[config.mk]
export PLATFORM = ihp-sg13g2
export DESIGN_NAME = dac_sample_sched
export DESIGN_NICKNAME = d
export VERILOG_FILES = /design/src/rtl/dac_sched_pkg.sv /design/src/rtl/dac_sched_chan.sv /design/src/rtl/dac_sample_sched.sv
export SDC_FILE = /design/constraint.sdc
export NUM_CORES = 1
export LEC_CHECK = 0
export ABC_AREA = 0
export BUFFER_PORTS_ARGS = -buffer_cell sg13g2_buf_2
export CAP_MARGIN = 20
export CORE_MARGIN = 17
export CORE_UTILIZATION = 45
export DETAILED_ROUTE_END_ITERATION = 6
export PLACE_DENSITY_LB_ADDON = 0.25
export SLEW_MARGIN = 15
export SYNTH_ARGS = -nofsm -noshare
export SYNTH_HDL_FRONTEND = slang
export SYNTH_SLANG_ARGS = --single-unit
[constraint.sdc]
create_clock -name clk -period 1.6 [get_ports clk]
set_input_delay 0.24 -clock clk [delete_from_list [all_inputs] [get_ports clk]]
set_output_delay 0.24 -clock clk [all_outputs]
set_load 0.005 [all_outputs]
[src/rtl/dac_sched_pkg.sv]
// Shared definitions for the DAC sample scheduler: register map, CTRL bits,
// channel state encoding and the saturating counter helper.
package dac_sched_pkg;

    localparam logic [2:0] ADR_CTRL   = 3'd0;
    localparam logic [2:0] ADR_DIV    = 3'd1;
    localparam logic [2:0] ADR_UNDER0 = 3'd2;
    localparam logic [2:0] ADR_UNDER1 = 3'd3;
    localparam logic [2:0] ADR_LATE0  = 3'd4;
    localparam logic [2:0] ADR_LATE1  = 3'd5;
    localparam logic [2:0] ADR_STATUS = 3'd6;

    localparam int CTRL_RUN = 0;
    localparam int CTRL_EN0 = 1;
    localparam int CTRL_EN1 = 2;
    localparam int CTRL_CLR = 3;

    localparam int CNT_W = 16;

    typedef enum logic [1:0] {
        EMPTY  = 2'd0,
        LOADED = 2'd1,
        ISSUE  = 2'd2
    } chanState_t;

    function automatic logic [CNT_W-1:0] satInc(input logic [CNT_W-1:0] v);
        return (v == {CNT_W{1'b1}}) ? v : v + {{(CNT_W-1){1'b0}}, 1'b1};
    endfunction

endpackage

[src/rtl/dac_sched_chan.sv]
// One scheduler channel: holding register, issue register and the
// EMPTY/LOADED/ISSUE state machine; state is exported for STATUS and debug.
module dac_sched_chan
    import dac_sched_pkg::*;
#(
    parameter int DATA_WIDTH = 14
) (
    input  logic                  clk,
    input  logic                  reset,
    input  logic                  tickEn,
    input  logic                  snkValid,
    input  logic [DATA_WIDTH-1:0] snkData,
    output logic                  snkRdy,
    output logic                  srcValid,
    output logic [DATA_WIDTH-1:0] srcData,
    input  logic                  srcRdy,
    output logic                  underEv,
    output logic                  lateEv,
    output chanState_t            chState
);

    // Handshakes: a transfer happens on an edge where valid and ready are both
    // high; ready/valid driven here depend only on registered state, and
    // srcValid is never dropped before srcRdy has been seen.
    chanState_t            state, nextState;
    logic [DATA_WIDTH-1:0] holdReg;
    logic [DATA_WIDTH-1:0] srcDataReg;

    always_ff @(posedge clk or negedge reset) begin
        if (!reset) begin
            state      <= EMPTY;
            holdReg    <= '0;
            srcDataReg <= '0;
        end else begin
            state <= nextState;
            if (state == EMPTY && snkValid)
                holdReg <= snkData;
            if (state == LOADED && tickEn)
                srcDataReg <= holdReg;
        end
    end

    always_comb begin
        nextState = state;
        snkRdy    = 1'b0;
        srcValid  = 1'b0;
        underEv   = 1'b0;
        lateEv    = 1'b0;
        case (state)
            EMPTY: begin
                snkRdy  = 1'b1;
                underEv = tickEn;
                if (snkValid)
                    nextState = LOADED;
            end
            LOADED: begin
                if (tickEn)
                    nextState = ISSUE;
            end
            ISSUE: begin
                srcValid = 1'b1;
                lateEv   = tickEn;
                if (srcRdy)
                    nextState = EMPTY;
            end
            default: nextState = EMPTY;
        endcase
    end

    assign srcData = srcDataReg;
    assign chState = state;

endmodule

[src/rtl/dac_sample_sched.sv]
// Sample-rate scheduler feeding both drvAd56x3 channels on a programmable tick.
// DAC_SCHED_UNDERRUN_CNT_EN adds the UNDER0/1 and LATE0/1 event counters.
module dac_sample_sched
    import dac_sched_pkg::*;
#(
    parameter int          DATA_WIDTH  = 14,
    parameter logic [15:0] DEFAULT_DIV = 16'd999
) (
    input  logic                  clk,
    input  logic                  reset,
    input  logic [2:0]            avsAdr,
    input  logic                  avsWr,
    input  logic [15:0]           avsWrData,
    input  logic                  avsRd,
    output logic [15:0]           avsRdData,
    input  logic                  snkValid0,
    input  logic [DATA_WIDTH-1:0] snkData0,
    output logic                  snkRdy0,
    input  logic                  snkValid1,
    input  logic [DATA_WIDTH-1:0] snkData1,
    output logic                  snkRdy1,
    output logic                  srcValid0,
    output logic [DATA_WIDTH-1:0] srcData0,
    input  logic                  srcRdy0,
    output logic                  srcValid1,
    output logic [DATA_WIDTH-1:0] srcData1,
    input  logic                  srcRdy1,
    output logic                  sampleTick
);

    logic        ctrlRun, ctrlEn0, ctrlEn1;
    logic [15:0] divReg, divCnt;
    logic        tickReg;
    logic        stickyUnder, stickyLate;
    logic        wrCtrl, wrDiv, clrCnt;
    logic [1:0]  tickEn, underEv, lateEv;
    chanState_t  chState0, chState1;
    logic [15:0] rdMux;

    assign wrCtrl = avsWr && (avsAdr == ADR_CTRL);
    assign wrDiv  = avsWr && (avsAdr == ADR_DIV);
    assign clrCnt = wrCtrl && avsWrData[CTRL_CLR];

    always_ff @(posedge clk or negedge reset) begin
        if (!reset) begin
            ctrlRun <= 1'b0;
            ctrlEn0 <= 1'b0;
            ctrlEn1 <= 1'b0;
            divReg  <= DEFAULT_DIV;
        end else begin
            if (wrCtrl) begin
                ctrlRun <= avsWrData[CTRL_RUN];
                ctrlEn0 <= avsWrData[CTRL_EN0];
                ctrlEn1 <= avsWrData[CTRL_EN1];
            end
            if (wrDiv)
                divReg <= avsWrData;
        end
    end

    // A DIV write restarts the period so the new rate starts from a clean phase.
    always_ff @(posedge clk or negedge reset) begin
        if (!reset) begin
            divCnt  <= '0;
            tickReg <= 1'b0;
        end else if (wrDiv || !ctrlRun) begin
            divCnt  <= '0;
            tickReg <= 1'b0;
        end else if (divCnt == divReg) begin
            divCnt  <= '0;
            tickReg <= 1'b1;
        end else begin
            divCnt  <= divCnt + 16'd1;
            tickReg <= 1'b0;
        end
    end

    assign sampleTick = tickReg;
    assign tickEn[0]  = tickReg && ctrlRun && ctrlEn0;
    assign tickEn[1]  = tickReg && ctrlRun && ctrlEn1;

    dac_sched_chan #(.DATA_WIDTH(DATA_WIDTH)) uChan0 (
        .clk      (clk),
        .reset    (reset),
        .tickEn   (tickEn[0]),
        .snkValid (snkValid0),
        .snkData  (snkData0),
        .snkRdy   (snkRdy0),
        .srcValid (srcValid0),
        .srcData  (srcData0),
        .srcRdy   (srcRdy0),
        .underEv  (underEv[0]),
        .lateEv   (lateEv[0]),
        .chState  (chState0)
    );

    dac_sched_chan #(.DATA_WIDTH(DATA_WIDTH)) uChan1 (
        .clk      (clk),
        .reset    (reset),
        .tickEn   (tickEn[1]),
        .snkValid (snkValid1),
        .snkData  (snkData1),
        .snkRdy   (snkRdy1),
        .srcValid (srcValid1),
        .srcData  (srcData1),
        .srcRdy   (srcRdy1),
        .underEv  (underEv[1]),
        .lateEv   (lateEv[1]),
        .chState  (chState1)
    );

    always_ff @(posedge clk or negedge reset) begin
        if (!reset) begin
            stickyUnder <= 1'b0;
            stickyLate  <= 1'b0;
        end else if (clrCnt) begin
            stickyUnder <= 1'b0;
            stickyLate  <= 1'b0;
        end else begin
            stickyUnder <= stickyUnder | (|underEv);
            stickyLate  <= stickyLate | (|lateEv);
        end
    end

`ifdef DAC_SCHED_UNDERRUN_CNT_EN
    logic [1:0][CNT_W-1:0] underCnt, lateCnt;

    always_ff @(posedge clk or negedge reset) begin
        if (!reset) begin
            underCnt <= '0;
            lateCnt  <= '0;
        end else begin
            for (int i = 0; i < 2; i++) begin
                if (clrCnt)
                    underCnt[i] <= '0;
                else if (underEv[i])
                    underCnt[i] <= satInc(underCnt[i]);
                if (clrCnt)
                    lateCnt[i] <= '0;
                else if (lateEv[i])
                    lateCnt[i] <= satInc(lateCnt[i]);
            end
        end
    end
`endif

    always_comb begin
        rdMux = '0;
        case (avsAdr)
            ADR_CTRL:   rdMux = {13'd0, ctrlEn1, ctrlEn0, ctrlRun};
            ADR_DIV:    rdMux = divReg;
`ifdef DAC_SCHED_UNDERRUN_CNT_EN
            ADR_UNDER0: rdMux = underCnt[0];
            ADR_UNDER1: rdMux = underCnt[1];
            ADR_LATE0:  rdMux = lateCnt[0];
            ADR_LATE1:  rdMux = lateCnt[1];
`endif
            ADR_STATUS: rdMux = {10'd0, stickyLate, stickyUnder, 2'(chState1), 2'(chState0)};
            default:    rdMux = '0;
        endcase
    end

    always_ff @(posedge clk or negedge reset) begin
        if (!reset)
            avsRdData <= '0;
        else if (avsRd)
            avsRdData <= rdMux;
    end

endmodule

======== Yosys cells after proc, flatten, opt, wreduce, memory -nomap -nowiden ========
Cells that the tools add are included.
operators by class
  add/sub/neg operators ................... 1
  equality and inequality tests ........... 13
  mux-type cells .......................... 23
  bitwise logic cells ..................... 2
  reduce and logical (&&, ||, !) cells .... 19
operators with widths
  cell                   number
  $pmux 16 s3            1
  $mux 16                2
  $add 16x1->16 const B  1
  $eq 16x16->1           1
  $mux 1                 12
  $mux 2                 6
  $pmux 2 s3             2
  $logic_and 1x1->1      10
  $ne 2x2->1 const B     4
  $reduce_and 3->1       2
  $eq 2x1->1 const B     2
  $eq 2x2->1 const B     2
  $logic_not 2->1        2
  $ne 2x1->1 const B     2
  $reduce_or 2->1        2
  $eq 3x1->1 const B     1
  $eq 3x3->1 const B     1
  $logic_not 3->1        1
  $or 1x1->1             2
  $logic_not 1->1        1
  $logic_or 1x1->1       1
storage, ports and cells
  register bits after elaboration ......... 114
  input bits .............................. 55
  output and inout bits ................... 49
  word-level logic and storage cells ...... 73

======== Longest topological paths before layout ========
  depth in word-level cells ............... 6
  gate-level depth with buffers ........... 6

======== Cells and area by module ========
Synthesis repeated with hierarchy kept, for this count alone.
unflattened totals
  cells, all modules ...................... 380
  area total of the unflattened synthesis .. 8944.8 sq um
modules (own cells, without submodules)
  module            times used  cells an instance  area each (sq um)  sequential area each (sq um)
  dac_sample_sched  1           236                4648.3             2645.4
  dac_sched_chan    2           72                 2148.2             1469.7

======== Worst setup path after synthesis ========
Ideal clock, no wire load.
  path type ............................... reg2reg
  start ................................... register divCnt[0]
  end ..................................... register divCnt[10]
  setup time .............................. 122 ps
  arrival time ............................ 982 ps
  path slack .............................. 496 ps
  cell stages (with the launch flop) ...... 6
  clock period less this slack ............ 1104 ps
  cell sequence ........................... dfrbpq_1 -> xor2_1 -> nand4_1 -> nor4_2 -> buf_8 -> nor3_1
between the ends
  word-level cells in the longest chain between the ends .. 3
  elaborated cells between the ends (all ways) .. 4
  classes of those cells .................. add/sub: 1; eq/ne: 1; mux: 2
ends and longest elaborated chain
  item                                           RTL line                                        text
  start, declared                                dac_sample_sched.sv:32                          logic [15:0] divReg, divCnt;
  start signal, assigned                         dac_sample_sched.sv:73                          divCnt <= divCnt + 16'd1;
  $add 16x1->16 or $eq 16x16->1 (tied branches)  dac_sample_sched.sv:73, dac_sample_sched.sv:69
  $mux 16 *                                      dac_sample_sched.sv:69                          end else if (divCnt == divReg) begin
  $mux 16 *                                      dac_sample_sched.sv:66                          end else if (wrDiv || !ctrlRun) begin
Every way passes the cells marked *; elsewhere a longest branch is shown, timed or not.
A chain may end at the register's enable or synchronous reset.

======== Worst setup path in the final report ========
  start ................................... register divCnt[0]
  end ..................................... register divCnt[4]
The elaborated chain is that of the path after synthesis.

==> metrics.cfg <==
[pwr]
pwr-share-clk_pct=46.5
p_int_w=0.007431
p_leak_nw=568.7
power.density_nw_per_um2=771.3
p_sw_share_pct=16.76
p_seq_share_pct=48.7
power_switching_w=0.001496
peakVddDrop_mv=9.678
pwr-share-comb_pct=4.7

[synth]
yosys_register_bits=114
syn_area_um2=8823
synth_area_leaders=dfrbpq_1, mux2_1, xnor2_1
ys_seq_area_share_pct=63.30
syn_nets=440
synth.avg_cell_area_um2=22.92
synth_top_cell_area_share_pct=63.30
ys.flop_type=dfrbpq_1
ys_types=27
synthCells=385
ys_warn_count=1
yosys.area.top_type=dfrbpq_1

[clocking]
cts_setup_buffers=0
cts_num_sinks=114
clk_latency_ns=0.37
clk_path_buf_depth=3
cts_tree=done
numCtsBuffers=49
clk_pin_slew_ns=0.02
cts_root_buffer=buf_8
htreeDepth=5

[timing]
hold_violations=0
drv_slew=0
max_freq_mhz=762.7
clock_skew_ns=0.01589
setup_viol=0
setup_tns_ns=0
drv_fanout=1
min_period_ns=1.311
rsz0062_at_grt=false
tightest_slew_ns=0.3728
period_share_pct=81.94
max_slew_margin_pct=85.13

[finish]
finalCoreUtilization_pct=60.89
regArea_um2=5585
n_antenna_cell=0
multiInputGateArea_um2=3010
mostFrequentLayoutCells=dfrbpq_1, buf_2, mux2_1, buf_8, buf_1
layout_commonest_cell=dfrbpq_1
stdcell_area_um2=11570
syn2layout_area_growth_pct=31.17
nNetsFinal=622
nFillCells=885
layout-drive-gt1-share_pct=28.50

[die]
die_h_um=174.0
core_um2=19010
taps=0
initial_utilization_pct=46.42
rows=36
ios=104
dieArea_um2=30280
die_x_um=174.0

[placement]
port_buffers=103
hpwl_um=12400
gp_congestion=0.5060
placed_cell_area_um2=9977

[setup_path]
critPathMaxFanout=8
arrival_ns=1.55
cp-start-kind=flip-flop
critical_path_class=flip-flop to flip-flop
required_ns=1.84
end_kind=flip-flop

[routing]
postRouteAntennaNets=0
drt-total-wl_um=16430
vias_per_cell=5.955
wl_per_cell_um=28.38
drt_iter0_drc=203
drc=0
dr_total_vias=3448
first_pass_iters=4

[flow_run]
drv_cap=0

[global_route]
grt_usage_pct=7.492
grt_pass1_vias=3858
antenna_found_initial=0
grt_first_pass_wirelength_um=25950
grt_max_degree=17
gr-total-overflow=0

[outcome]
status=finished with violations
violations=fanout limit

[min_path]
hold_path_class=input pin to flip-flop

==> logic make-up (layout without fill, tap and decap cells) <==
group                     after synthesis  after routing  share of synthesized area [%]
DFF                                   114            114                          63.30
buffers and inverters                  32            226                          2.591
xor gates and xnor gates               30             30                          4.935
and+or+nand+nor                       102            102                          10.32
muxes                                  74             74                          15.22
AOI/OAI and AO/OA                      33             33                          3.637
==> flip-flops by register name (all words and copies together), names as in the netlist, 2 cells and up <==
name	cells
uChan0.srcData	14
avsRdData	16
uChan1.chState	2
uChan1.srcData	14
uChan0.holdReg	14
uChan0.chState	2
uChan1.holdReg	14
divReg	16
divCnt	16
==> metal layers <==
metal | GRT usage, % | wire length [um] | up-vias
Metal5 | 0 | 0 | -
Metal4 | 0 | 170 | 0
Metal3 | 11.57 | 7168 | 37
Metal2 | 19.33 | 9094 | 1591
Metal1 | - | - | 1820
==> critical path: stages (launching register included) <==
cell and delay, ns:
dfrbpq_1 0.25, xor2_1 0.15, nand4_1 0.17, nor4_2 0.37
buf_1 0.20, nor3_1 0.06
==> final cells by class <==
cell class | count | area share [%]
multi-input cells | 239 | 26.01
inverters | 17 | 0.7995
clock buffers | 49 | 13.00
clock inverters | 14 | 0.6584
repair buffers | 146 | 11.29
flip-flops and latches | 114 | 48.25
==> cells in the mapped netlist, types with 6 or more instances <==
cell      instances
dfrbpq_1        114
mux2_1           74
nand2_1          21
nor3_1           20
nor2_1           19
inv_1            17
xnor2_1          17
o21ai_1          15
nand3_1          13
xor2_1           13
a21oi_1           9
nand4_1           9
buf_1             8
a22oi_1           7
buf_2             6
==> worst paths after layout <==
kind / cells after the start / from / endpoint / slack [ns]
min in group asynchronous: 2 / reset / uChan0.holdReg[1] / 0.17
worst min-delay path: 2 / avsWrData[8] / divReg[8] / 0.03
worst max register to register: 5 / divCnt[0] / divCnt[4] / 0.29
max in group asynchronous: 3 / reset / divCnt[5] / 1.02
worst max-delay path: 5 / divCnt[0] / divCnt[4] / 0.29
worst min register to register: 2 / avsRdData[10] / avsRdData[10] / 0.29
==> timing repair <==
| action | in CTS | in global routing |
|---|---|---|
| resized for setup | 0 | 0 |
| hold endpoints to repair | 0 | 1 |
| endpoints found under the setup margin | 0 | 0 |
| hold buffers | 0 | 1 |
==> per-stage QoR <==
| step | instances | worst slack, ns | total power [W] | hold slack, ns |
|---|---|---|---|---|
| after floorplan | 385 | 0.4958 | 0.004582 | 0.2766 |
| after global placement | 515 | 0.3131 | 0.004777 | 0.2822 |
| after detailed placement | 515 | 0.2830 | 0.004797 | 0.2811 |
| after CTS | 578 | 0.2754 | 0.008960 | 0.007780 |
| after global routing | 579 | 0.1381 | 0.009198 | 0.01249 |
| final | 579 | 0.2889 | 0.008928 | 0.02502 |
==> power by group through the flow <==
stage / registers [W] / clock network (W) / logic, W
final: 0.00435 / 0.00415 / 0.000422
after global routing: 0.00438 / 0.00435 / 0.000466
after CTS: 0.00435 / 0.00418 / 0.000424
after detailed placement: 0.00438 / 0 / 0.000416
after global placement: 0.00437 / 0 / 0.000412
after floorplan: 0.00433 / 0 / 0.000248
No activity file was read; power rests on OpenSTA's default activity.
